[config.mk]
export PLATFORM = asap7
export DESIGN_NAME = rv32i_instr_encoder
export DESIGN_NICKNAME = d
export VERILOG_FILES = /design/src/rtl/rv32i_instr_encoder.sv
export SDC_FILE = /design/constraint.sdc
export NUM_CORES = 1
export LEC_CHECK = 0
export BUFFER_PORTS_ARGS = -buffer_cell BUFx2_ASAP7_75t_R
export CAP_MARGIN = 15
export CORE_MARGIN = 1
export CORE_UTILIZATION = 60
export CORNER = BC
export CTS_BUF_LIST = BUFx4_ASAP7_75t_R BUFx8_ASAP7_75t_R
export CTS_CLUSTER_SIZE = 28
export DETAILED_ROUTE_END_ITERATION = 6
export HOLD_SLACK_MARGIN = 15.0
export PLACE_DENSITY_LB_ADDON = 0.2
export SLEW_MARGIN = 20
export SYNTH_ARGS = -nofsm -noshare
export SYNTH_HDL_FRONTEND = slang
export SYNTH_SLANG_ARGS = --single-unit
[constraint.sdc]
# times in ps, capacitances in fF
create_clock -name clk -period 625 [get_ports clk]
set_input_delay 93.75 -clock clk [delete_from_list [all_inputs] [get_ports clk]]
set_output_delay 93.75 -clock clk [all_outputs]
set_load 5 [all_outputs]
[src/rtl/rv32i_instr_encoder.sv]
// RV32I instruction word assembler: field requests in, packed words out through
// a small FIFO, with legality/range checks and saturating emit/error counters.
module rv32i_instr_encoder #(
    parameter int DEPTH = 2,
    parameter int CNT_W = 8
) (
    input  logic             clk,
    input  logic             rst_n,
    input  logic             in_valid,
    output logic             in_ready,
    input  logic [6:0]       opcode,
    input  logic [2:0]       funct3,
    input  logic             alt,
    input  logic [4:0]       rd,
    input  logic [4:0]       rs1,
    input  logic [4:0]       rs2,
    input  logic [31:0]      imm,
    output logic             out_valid,
    input  logic             out_ready,
    output logic [31:0]      out_instr,
    output logic             err_pulse,
    output logic [1:0]       err_code,
    output logic [CNT_W-1:0] emit_count,
    output logic [CNT_W-1:0] err_count
);
    localparam int AW = (DEPTH > 1) ? $clog2(DEPTH) : 1;
    localparam logic [AW:0] FULL = (AW+1)'(DEPTH);

    localparam logic [6:0] OP_R     = 7'b0110011;
    localparam logic [6:0] OP_I     = 7'b0010011;
    localparam logic [6:0] OP_LD    = 7'b0000011;
    localparam logic [6:0] OP_JALR  = 7'b1100111;
    localparam logic [6:0] OP_S     = 7'b0100011;
    localparam logic [6:0] OP_B     = 7'b1100011;
    localparam logic [6:0] OP_LUI   = 7'b0110111;
    localparam logic [6:0] OP_AUIPC = 7'b0010111;
    localparam logic [6:0] OP_JAL   = 7'b1101111;

    logic [31:0] word;
    logic [1:0]  code;
    logic [6:0]  f7;
    logic        shift;
    logic        s12;
    logic        s13;
    logic        s21;

    always_comb begin
        word  = '0;
        code  = 2'd0;
        f7    = alt ? 7'b0100000 : 7'b0000000;
        shift = (funct3 == 3'd1) || (funct3 == 3'd5);
        s12   = (&imm[31:11]) || ~(|imm[31:11]);
        s13   = (&imm[31:12]) || ~(|imm[31:12]);
        s21   = (&imm[31:20]) || ~(|imm[31:20]);
        unique case (1'b1)
            (opcode == OP_R): begin
                word = {f7, rs2, rs1, funct3, rd, opcode};
                if (alt && !(funct3 == 3'd0 || funct3 == 3'd5)) code = 2'd1;
            end
            (opcode == OP_I): begin
                if (shift) begin
                    word = {f7, imm[4:0], rs1, funct3, rd, opcode};
                    if (alt && funct3 != 3'd5) code = 2'd1;
                    else if (|imm[31:5]) code = 2'd2;
                end else begin
                    word = {imm[11:0], rs1, funct3, rd, opcode};
                    if (alt) code = 2'd1;
                    else if (!s12) code = 2'd2;
                end
            end
            (opcode == OP_LD): begin
                word = {imm[11:0], rs1, funct3, rd, opcode};
                if (funct3 == 3'd3 || funct3 >= 3'd6) code = 2'd1;
                else if (!s12) code = 2'd2;
            end
            (opcode == OP_JALR): begin
                word = {imm[11:0], rs1, funct3, rd, opcode};
                if (funct3 != 3'd0) code = 2'd1;
                else if (!s12) code = 2'd2;
            end
            (opcode == OP_S): begin
                word = {imm[11:5], rs2, rs1, funct3, imm[4:0], opcode};
                if (funct3 > 3'd2) code = 2'd1;
                else if (!s12) code = 2'd2;
            end
            (opcode == OP_B): begin
                word = {imm[12], imm[10:5], rs2, rs1, funct3,
                        imm[4:1], imm[11], opcode};
                if (funct3 == 3'd2 || funct3 == 3'd3) code = 2'd1;
                else if (imm[0]) code = 2'd3;
                else if (!s13) code = 2'd2;
            end
            (opcode == OP_LUI || opcode == OP_AUIPC): begin
                word = {imm[31:12], rd, opcode};
                if (|imm[11:0]) code = 2'd2;
            end
            (opcode == OP_JAL): begin
                word = {imm[20], imm[10:1], imm[11], imm[19:12], rd, opcode};
                if (imm[0]) code = 2'd3;
                else if (!s21) code = 2'd2;
            end
            default: code = 2'd1;
        endcase
    end

    logic [31:0] mem [DEPTH];
    logic [AW-1:0] wp;
    logic [AW-1:0] rp;
    logic [AW:0]   cnt;
    logic          accept;
    logic          push;
    logic          pop;
    logic          rej;

    // Readiness depends only on stored occupancy, never on out_ready
    assign in_ready  = rst_n && (cnt < FULL);
    assign out_valid = (cnt != '0);
    assign out_instr = out_valid ? mem[rp] : 32'h0;
    assign accept    = in_valid && in_ready;
    assign push      = accept && (code == 2'd0);
    assign rej       = accept && (code != 2'd0);
    assign pop       = out_valid && out_ready;

    always_ff @(posedge clk or negedge rst_n) begin
        if (!rst_n) begin
            for (int i = 0; i < DEPTH; i++) mem[i] <= '0;
            wp         <= '0;
            rp         <= '0;
            cnt        <= '0;
            err_pulse  <= 1'b0;
            err_code   <= 2'd0;
            emit_count <= '0;
            err_count  <= '0;
        end else begin
            if (push) begin
                mem[wp] <= word;
                wp      <= wp + 1'b1;
            end
            if (pop) rp <= rp + 1'b1;
            case ({push, pop})
                2'b10:   cnt <= cnt + 1'b1;
                2'b01:   cnt <= cnt - 1'b1;
                default: cnt <= cnt;
            endcase
            err_pulse <= rej;
            if (rej) begin
                err_code <= code;
                if (err_count != '1) err_count <= err_count + 1'b1;
            end
            if (pop && emit_count != '1) emit_count <= emit_count + 1'b1;
        end
    end
endmodule

-- Word-level counts from Yosys, hierarchy flattened
Index checks and enable logic that the tools add are counted.
- memories kept: 0
- bits in writable memories: 0
- register bits: 87
- bits in read-only memories: 0
- bits in latches: 0
- logic and storage cells: 105
- multiplexer cells: 27
- shift-type cells: 0
- divide/modulo/power cells: 0
- order comparisons: 6
- equal/unequal tests: 18
- multipliers: 0
- bitwise operators: 5
- add/sub/neg operators: 6
- reductions and logical operators: 34
- operator list (kind ; count):
    $pmux 32 s7 ; 1
    $mux 32 ; 6
    $bwmux 64 ; 1
    $demux 32 s1 ; 1
    $mux 2 ; 14
    $reduce_or 27->1 ; 1
    $reduce_or 12->1 ; 2
    $eq 7x6->1 const B ; 3
    $eq 7x7->1 const B ; 3
    $reduce_and 21->1 ; 1
    $reduce_or 21->1 ; 1
    $reduce_and 20->1 ; 1
    $reduce_or 20->1 ; 1
    $add 8x1->8 const B ; 2
    $ne 8x8->1 const B ; 2
    $pmux 2 s8 ; 1
    $eq 7x5->1 const B ; 2
    $reduce_and 12->1 ; 1
    $logic_and 1x1->1 ; 9
    $logic_or 1x1->1 ; 8
    $eq 7x2->1 const B ; 1
    $eq 3x2->1 const B ; 2
    $mux 6 ; 1
    $reduce_bool 2->1 ; 3
    other kinds (23) ; 28

-- Longest topological paths before layout
Gate-level depths: netlist of run 1.
- depth after elaboration: 11
- depth in mapped cells: 11
- gate-level depth less buffers: 7

-- Least setup slack after synthesis of run 1
No wires, ideal clock.
- kind: in2reg
- from: in opcode[6]
- to: reg mem[38] (netlist bit)
- required time: 609.9 ps
- path slack: 298.2 ps
- arrival: 311.7 ps
- stages: 11
- library setup time: 15.1 ps
- path through: BUFx3 > INVx2 > AND5x1 > BUFx3 > AO21x2 > NOR3x1 > OR2x2 > OR4x1 > BUFx6f > BUFx12f > AOI21x1
- cells in the longest elaborated chain, start to end: 5
- elaborated cells on any way between the ends: 17
- classes of those cells: eq/ne (9); mux (4); reduce/logical (4)
- ends and longest elaborated chain (what ; RTL line ; RTL):
    start, declared ; 11 ; input logic [6:0] opcode,
    $eq 7x6->1 or $eq 7x5->1 (tied branches) ; 93 ; (opcode == OP_LUI || opcode == OP_AUIPC): begin
    $logic_or 1x1->1 ; 93 ;
    $pmux 2 s8 ; 55 ; unique case (1'b1)
    $logic_not 2->1 ; 120 ; assign push = accept && (code == 2'd0);
    $logic_and 1x1->1 ; 120 ;
    end signal, assigned by index ; 136 ; mem[wp] <= word;
    end, declared ; 106 ; logic [31:0] mem [DEPTH];
Several ways; a longest one is shown, not always the timed one.
A chain may end at the register's enable or synchronous reset.

-- Worst setup path in the final report of run 1
- from: in opcode[2]
- to: reg mem[10] (netlist bit)
Same word-level chain as after synthesis.

==> flow_metrics.tcl, run 1 <==
set metrics [dict create \
    hp-start "err_code[0]" \
    grtUsagem3_pct 24.9 \
    p_per_area_nw_per_um2 10500 \
    num_rows 42 \
    wl_per_cell_um 2.23 \
    grt_max_degree 62 \
    drt_iter0_drc 213 \
    htree_levels 3 \
    cp_slowest_stage_delay_ps 110 \
    io_buffers 114 \
    syn_inst 592 \
    core_um2 132 \
    period_minus_slack_ps 404 \
    drv_cap 0 \
    crit_fanout 32 \
    m4_usage_pct 3.80 \
    r2r_start "wp" \
    rsz0062_at_grt "false" \
    drive_gt1_share_pct 31.6 \
    holdBufCountCts 0 \
    synthTopCellsByArea "DFFASRHQNx1 (40%), AOI21x1 (7.2%), OA211x2 (6.0%), NAND2x1 (4.6%), AND5x1 (4.2%)" \
    postCtsSetupBuffers 0 \
    hold_viol 0 \
    syn_to_final_growth_pct 15.4 \
    cts_resized 0 \
    grt.total_usage_pct 12.6 \
    die_y_um 13.6 \
    fin_skew_ps 2.83 \
    die_w_um 13.6 \
    ys_ff_latch 85 \
    critical_path_class "primary input to flop" \
    yosysTopAreaCellShare_pct 39.6 \
    die_area_um2 186 \
    start_util_pct 61.8 \
    fin_util_pct 71.4 \
    grt_pass1_wl_um 2970 \
    hold_end "err_code[0]" \
    clk_pin_slew_ps 19 \
    tritoncts "done" \
    slowest_stage "NAND2x1" \
    vias 6780 \
    leakage_nw 50.3 \
    synth_area_leader_cell "DFFASRHQNx1" \
    first_global_vias 6036 \
    cts_buffers 9 \
    drc 0 \
    synth_area_um2 81.4 \
    ir_worst_vdd_uv 3980 \
    timing.slew.headroom_pct 30.6 \
    path_cells "BUFx2 -> XNOR2x2 -> AND5x1 -> AND2x2 -> OR5x1 -> NOR3x1 -> BUFx3 -> NAND2x1 -> OA21x2" \
    grt_overflow 0 \
    hold_depth 1 \
    yosysWarnings 1 \
    synth_cell_types 37 \
    finalCritPeriodShare_pct 64.6 \
    syn_area_per_cell_um2 0.138 \
    r2r_end "mem[10]" \
    dpl.hpwl_um 1390 \
    holdCritPathClass "flop to flop" \
    antenna_cells 0 \
    layout_commonest_cell "BUFx2" \
    ys_seq_area_share_pct 39.6 \
    cp-end-kind "flop" \
    final-setup-viol-count 0 \
    reg2reg_depth 6 \
    cts_buffer_depth 2 \
    nets 822 \
    r2r_setup_slack_ps 235 \
    final.setup.tns_ps 0 \
    place_congestion 0.595 \
    tightest_slew_ps 222 \
    dr.pass1.iters 4 \
    cp.required_ps 659 \
    cts_root_buf "BUFx4" \
    final_max_slew_viol_count 0 \
    clk_latency_ps 49 \
    critical_path_arrival_ps 437 \
    outcome "finished, final reports clean" \
    max_freq_mhz 2480 \
    ios 115 \
    drt-vias-per-instance 7.99 \
    clock_sinks 85 \
    grtUsagem2_pct 29.3 \
    grt.busiest_layer "M2" \
    wirelength_um 1890 \
    cp-start-kind "primary input" \
    fillers 707 \
    ant_nets 0 \
    final_cell_mix "BUFx2 (114), DFFASRHQNx1 (85), TIEHIx1 (85)" \
]
==> area by class of cell <==
| type | instances | area [µm²] | share of cell area [%] |
|---|---|---|---|
| Sequential cell | 85 | 32.2 | 34.3 |
| Multi-Input combinational cell | 390 | 42.2 | 45.0 |
| Tie cell | 85 | 3.72 | 3.96 |
| Inverter | 70 | 3.08 | 3.27 |
| Clock buffer | 10 | 1.02 | 1.09 |
| Tap cell | 84 | 2.45 | 2.61 |
| Clock inverter | 6 | 0.467 | 0.497 |
| Timing Repair Buffer | 119 | 8.75 | 9.31 |
==> cell families (layout without fill, tap and decap cells) <==
family | Yosys count | in the layout | synth area share (%)
compound gates | 176 | 176 | 25.2
xor+xnor | 12 | 12 | 2.36
buf+inv | 116 | 205 | 8.50
flops | 85 | 85 | 39.6
other cells | 1 | 85 | 0.0537
simple gates | 202 | 202 | 24.3
==> layer usage <==
metal  wire, µm  part of all wire, %
M2          609                   32
M7            0                    0
M3          905                   48
M4          286                   15
M5           90                  4.8
M6            0                    0
==> synthesized netlist by cell type (all sizes together) <==
cell,number
AND2,12
AND3,33
AND4,13
AND5,29
AO21,20
AO211,1
AO22,1
AO222,1
AO32,13
AOI21,50
AOI211,3
AOI22,12
AOI221,1
BUF,46
DFFASRHQN,85
INV,70
NAND2,43
NAND3,3
NOR2,9
NOR3,4
OA21,24
OA211,42
OA31,1
OAI21,7
OR2,11
OR3,19
OR4,13
OR5,13
TIEHI,1
XNOR2,11
XOR2,1
==> power breakdown <==
| part | switching, mW | total (mW) | internal, mW |
|---|---|---|---|
| sequential | 0.0796 | 0.384 | 0.304 |
| clock | 0.0740 | 0.118 | 0.0436 |
| combinational | 0.262 | 0.483 | 0.222 |
| total | 0.415 | 0.985 | 0.569 |
==> registers in the layout, indices dropped and copies added (netlist names) <==
register	flops
cnt	2
err_code	2
mem	62
err_pulse	1
rp	1
emit_count	8
wp	1
err_count	8
==> how the worst max path moves through the flow <==
stage          startpoint       to  slack, ps  cells past startpoint
2_1_floorplan   opcode[6]  mem[38]        298                     11
3_3_place_gp    opcode[2]  mem[12]        184                      9
3_5_place_dp    opcode[2]  mem[12]        179                      9
4_1_cts         opcode[2]  mem[10]        228                      9
5_1_grt         opcode[2]  mem[10]        219                      9
6_report        opcode[2]  mem[10]        221                      9
==> worst max-delay path: cells and delay by family <==
family / cells / cell delay [ps]
xor gates and xnor gates: 1 / 26
buffers and inverters: 2 / 52
and+or+nand+nor: 5 / 211
AOI/OAI and AO/OA: 1 / 39
==> metrics by stage <==
| stage | hold slack (ps) | setup WS (ps) | area, µm² | std cells | total power, mW |
|---|---|---|---|---|---|
| 6_report | 38.9 | 221 | 93.9 | 849 | 0.985 |
| 5_1_grt | 39.7 | 219 | 93.9 | 849 | 1.02 |
| 4_1_cts | 38.9 | 228 | 93.9 | 849 | 0.987 |
| 3_5_place_dp | 38.8 | 179 | 92.5 | 833 | 0.874 |
| 3_3_place_gp | 38.2 | 184 | 92.5 | 833 | 0.867 |
| 2_1_floorplan | 37.0 | 298 | 85.1 | 676 | 0.779 |
(Power assumes the default switching activity.)
==> run 2, diff against run 1 <==
- CORE_UTILIZATION: 60 -> 58
- clock period: 625 -> 385 ps (I/O delays scaled with it)
==> flow_metrics.tcl, run 2 (synthesized netlist as in run 1, its figures left out) <==
set metrics [dict create \
    cp-end-kind "primary output" \
    clock_sinks 85 \
    die_w_um 13.8 \
    regMostFlops "mem" \
    ios 115 \
    grtUsagem2_pct 28.6 \
    final-setup-viol-count 0 \
    fin_skew_ps 2.72 \
    cts_buffers 9 \
    postCtsSetupBuffers 0 \
    grt_max_degree 63 \
    cp.required_ps 327 \
    finalCritPeriodShare_pct 81.3 \
    vias 6616 \
    cts_resized 0 \
    grt.busiest_layer "M2" \
    dpl.hpwl_um 1440 \
    outcome "finished, final reports clean" \
    htree_levels 3 \
    max_freq_mhz 3190 \
    final_max_slew_viol_count 0 \
    period_minus_slack_ps 313 \
    start_util_pct 59.6 \
    p_total_mw 1.62 \
    syn_to_final_growth_pct 16.9 \
    dr.pass1.iters 4 \
    final.setup.tns_ps 0 \
    cp-start-kind "flop" \
    first_global_vias 6171 \
    holdBufCountCts 0 \
    largest_reg_flops 62 \
    wl_per_cell_um 2.19 \
    r2r_end "err_count[3]" \
    register_area_um2 32.2 \
    wirelength_um 1890 \
    io_buffers 114 \
    grtUsagem3_pct 23.0 \
    drive_gt1_share_pct 32.6 \
    drt-vias-per-instance 7.68 \
    drv_cap 0 \
    critical_path_class "flop to primary output" \
    clk_latency_ps 48 \
    r2r_setup_slack_ps 135 \
    grt_pass1_wl_um 3030 \
    fillers 723 \
    die_area_um2 192 \
    multi_input_area_um2 42.2 \
    m4_usage_pct 4.51 \
    layout_commonest_cell "BUFx2" \
    ir_worst_vdd_uv 7000 \
    crit_start "rp" \
    tightest_slew_ps 173 \
    reg_top3 "mem: 62 flops, emit_count: 8 flops, err_count: 8 flops" \
    wl_m2_um 621 \
    grt_overflow 0 \
    wl_m4_um 302 \
    cts_buffer_depth 2 \
    antenna_cells 0 \
    clk_pin_slew_ps 18 \
    r2r_start "err_count[1]" \
    rsz0062_at_grt "false" \
    timing.slew.headroom_pct 45.8 \
    place_congestion 0.588 \
    leakage_nw 51.7 \
    endpoint "out_instr[31]" \
    num_rows 43 \
    cts_root_buf "BUFx4" \
    nets 833 \
    hold_viol 0 \
    final_cell_mix "BUFx2 (115), DFFASRHQNx1 (85), TIEHIx1 (85)" \
    critical_path_arrival_ps 255 \
    grt.total_usage_pct 12.2 \
    holdCritPathClass "primary input to async pin" \
    die_y_um 13.8 \
    ant_nets 0 \
    dr_wl_m3_um 880 \
    tritoncts "done" \
    core_um2 137 \
    drt_iter0_drc 175 \
    drc 0 \
    crit_fanout 25 \
    p_per_area_nw_per_um2 17000 \
    reg2reg_depth 7 \
]
-- run 2: how the worst min path moves through the flow --
stage | start | to | slack [ps] | cells past startpoint
after CTS | rst_n | emit_count[4] | 17 | 1
final | rst_n | emit_count[4] | 26 | 2
after detailed placement | err_code[0] | err_code[0] | 39 | 1
after global routing | out_ready | cnt[1] | 23 | 3
after global placement | err_code[0] | err_code[0] | 38 | 1
after floorplan | err_code[0] | err_code[0] | 37 | 1
-- run 2: layout make-up --
| class | count | area share [%] |
|---|---|---|
| clock buffer | 13 | 1.47 |
| inverter | 70 | 3.23 |
| multi-input combinational | 390 | 44.4 |
| clock inverter | 3 | 0.260 |
| tie | 85 | 3.90 |
| sequential | 85 | 33.8 |
| tap | 86 | 2.63 |
| timing repair buffer | 130 | 10.3 |
-- run 2: routing by layer --
layer / share of wire [%] / up-vias
M7: 0 / -
M6: 0 / 0
M5: 4.5 / 0
M4: 16 / 92
M3: 47 / 608
M2: 33 / 3477
M1: - / 2439
-- run 2: stage by stage --
step / hold WS (ps) / area (µm²) / utilization [%] / setup WS (ps) / std cells
after global routing: 23.4 / 95.2 / 69.7 / 62.2 / 862
after detailed placement: 38.7 / 93.5 / 68.4 / 47.3 / 845
after CTS: 17.3 / 95.1 / 69.6 / 72.9 / 861
after global placement: 38.1 / 93.5 / 68.4 / 53.3 / 845
final: 26.1 / 95.2 / 69.7 / 71.8 / 862
after floorplan: 37.0 / 85.1 / - / 94.2 / 676
-- run 2: critical path: stages (launching register included) --
cell         delay [ps]
DFFASRHQNx1         102
BUFx6f               38
NAND2x1               8
OA211x2              28
BUFx2                20
-- run 2: power by group --
part	internal (mW)	switching (mW)
clock	0.0902	0.114
combinational	0.366	0.442
sequential	0.494	0.116
total	0.950	0.671
==> run 3, diff against run 2 <==
- CORE_UTILIZATION: 58 -> 53
- clock period: 385 -> 260 ps (I/O delays scaled with it)
==> flow_metrics.tcl, run 3 (synthesized netlist as in run 1, its figures left out) <==
set metrics [dict create \
    rsz0062_at_grt "true" \
    die_area_um2 207 \
    p_total_mw 2.40 \
    timing.final.ws_setup_ps -0.235 \
    ios 115 \
    p_sw_mw 1.00 \
    dpl.cell_count 931 \
    timing.slew.headroom_pct 55.6 \
    ant_nets 0 \
    wl_per_cell_um 2.12 \
    ir_worst_vdd_uv 6020 \
    dr.pass1.iters 4 \
    antenna_cells 0 \
    tightest_slew_ps 142 \
    max_freq_mhz 3840 \
    outcome "finished with violations" \
    r2r_start "err_count[1]" \
    drc 0 \
    postCtsSetupBuffers 0 \
    holdCritPathClass "primary input to flop" \
    vias 7073 \
    grt.busiest_layer "M2" \
    cp-start-kind "flop" \
    final_max_slew_viol_count 0 \
    critical_path_arrival_ps 221 \
    io_buffers 114 \
    grt_overflow 0 \
    cts_buffer_depth 2 \
    final-setup-viol-count 1 \
    cp-end-kind "primary output" \
    crit_fanout 62 \
    layout_commonest_cell "BUFx2" \
    power.internal_mw 1.40 \
    comb_power_share_pct 52.1 \
    reg2reg_depth 7 \
    drive_gt1_share_pct 39.3 \
    die_y_um 14.4 \
    die_w_um 14.4 \
    grt_max_degree 63 \
    drt_iter0_drc 170 \
    core_um2 150 \
    critical_path_class "flop to primary output" \
    grtUsagem2_pct 26.3 \
    m4_usage_pct 3.71 \
    swShare_pct 41.7 \
    final_cell_mix "BUFx2 (116), DFFASRHQNx1 (85), TIEHIx1 (85)" \
    first_global_vias 6555 \
    cts_buffers 9 \
    clk_pin_slew_ps 19 \
    start_util_pct 54.2 \
    reg_top3 "mem: 62 flops, emit_count: 8 flops, err_count: 8 flops" \
    violations "setup timing" \
    p_per_area_nw_per_um2 23200 \
    htree_levels 3 \
    fillers 794 \
    endpoint "out_instr[8]" \
    r2r_setup_slack_ps 24 \
    drv_cap 0 \
    nets 916 \
    grt_pass1_wl_um 3200 \
    drt-vias-per-instance 7.46 \
    dpl.hpwl_um 1590 \
    fin_util_pct 68.9 \
    clk_latency_ps 49 \
    grt.total_usage_pct 11.8 \
    post-place-ws_ps -27.5 \
    power_frac_seq_pct 36.8 \
    num_rows 45 \
    crit_start "rp" \
    clock_sinks 85 \
    tritoncts "done" \
    largest_reg_flops 62 \
    hold_viol 0 \
    fin_skew_ps 3.32 \
    finalCritPeriodShare_pct 100 \
    regMostFlops "mem" \
    r2r_end "err_count[3]" \
    final_cells 948 \
    place_congestion 0.616 \
    cts_root_buf "BUFx4" \
    clkPwrFrac_pct 11.1 \
    period_minus_slack_ps 260 \
    leakage_nw 60.5 \
    grtUsagem3_pct 24.0 \
    syn_to_final_growth_pct 27.1 \
    cp.required_ps 221 \
    wirelength_um 2010 \
]
run 3: how the worst min path moves through the flow:
stage                             start             to  slack [ps]  cells after the start
after floorplan                   rst_n         cnt[0]          22                      0
after global placement      err_code[0]    err_code[0]          38                      1
after detailed placement  emit_count[7]  emit_count[7]          39                      1
after CTS                         rst_n  emit_count[5]          15                      2
after global routing          out_ready         cnt[1]          16                      4
final                         out_ready         cnt[1]          18                      4
run 3: repair_timing:
action                                  4_1_cts  5_1_grt
hold buffers                                  1        1
endpoints found under the setup margin        0        8
resized for setup                             0        2
hold endpoints to repair                      1       11
run 3: power groups by stage:
stage                     Combinational, mW  Clock [mW]  Sequential [mW]
after global routing                   1.30       0.283            0.893
after detailed placement               1.25           0            0.896
after floorplan                       0.999           0            0.874
after CTS                              1.25       0.269            0.882
after global placement                 1.23           0            0.890
final                                  1.25       0.267            0.883
run 3: worst max-delay path, cell delays in order (launching register included):
cell and delay [ps]:
DFFASRHQNx1 48, BUFx8 30, NAND2x1 24, OA211x2 21, BUFx2 20
run 3: stage by stage:
step / hold slack [ps] / instance area [µm²] / setup TNS, ps
floorplan: 22.1 / 85.4 / -103
global placement: 37.7 / 102 / -832
detailed placement: 38.8 / 102 / -1219
CTS: 15.5 / 103 / 0
global route: 16.4 / 103 / -0.0237
finish: 17.7 / 103 / -0.235
run 3: final cells by class:
type / instances / area, µm² / area share [%]
clock inverter: 5 / 0.335 / 0.324
multi-input combinational: 390 / 42.4 / 41.0
timing repair buffer: 213 / 18.0 / 17.4
inverter: 70 / 3.11 / 3.00
tie: 85 / 3.72 / 3.59
tap: 90 / 2.62 / 2.54
clock buffer: 10 / 1.02 / 0.986
sequential: 85 / 32.2 / 31.1
run 3: routing by layer:
metal,share of wire (%),routed length [µm]
M2,33,667
M3,50,999
M4,12,249
M5,4.7,95
M6,0,0
M7,0,0
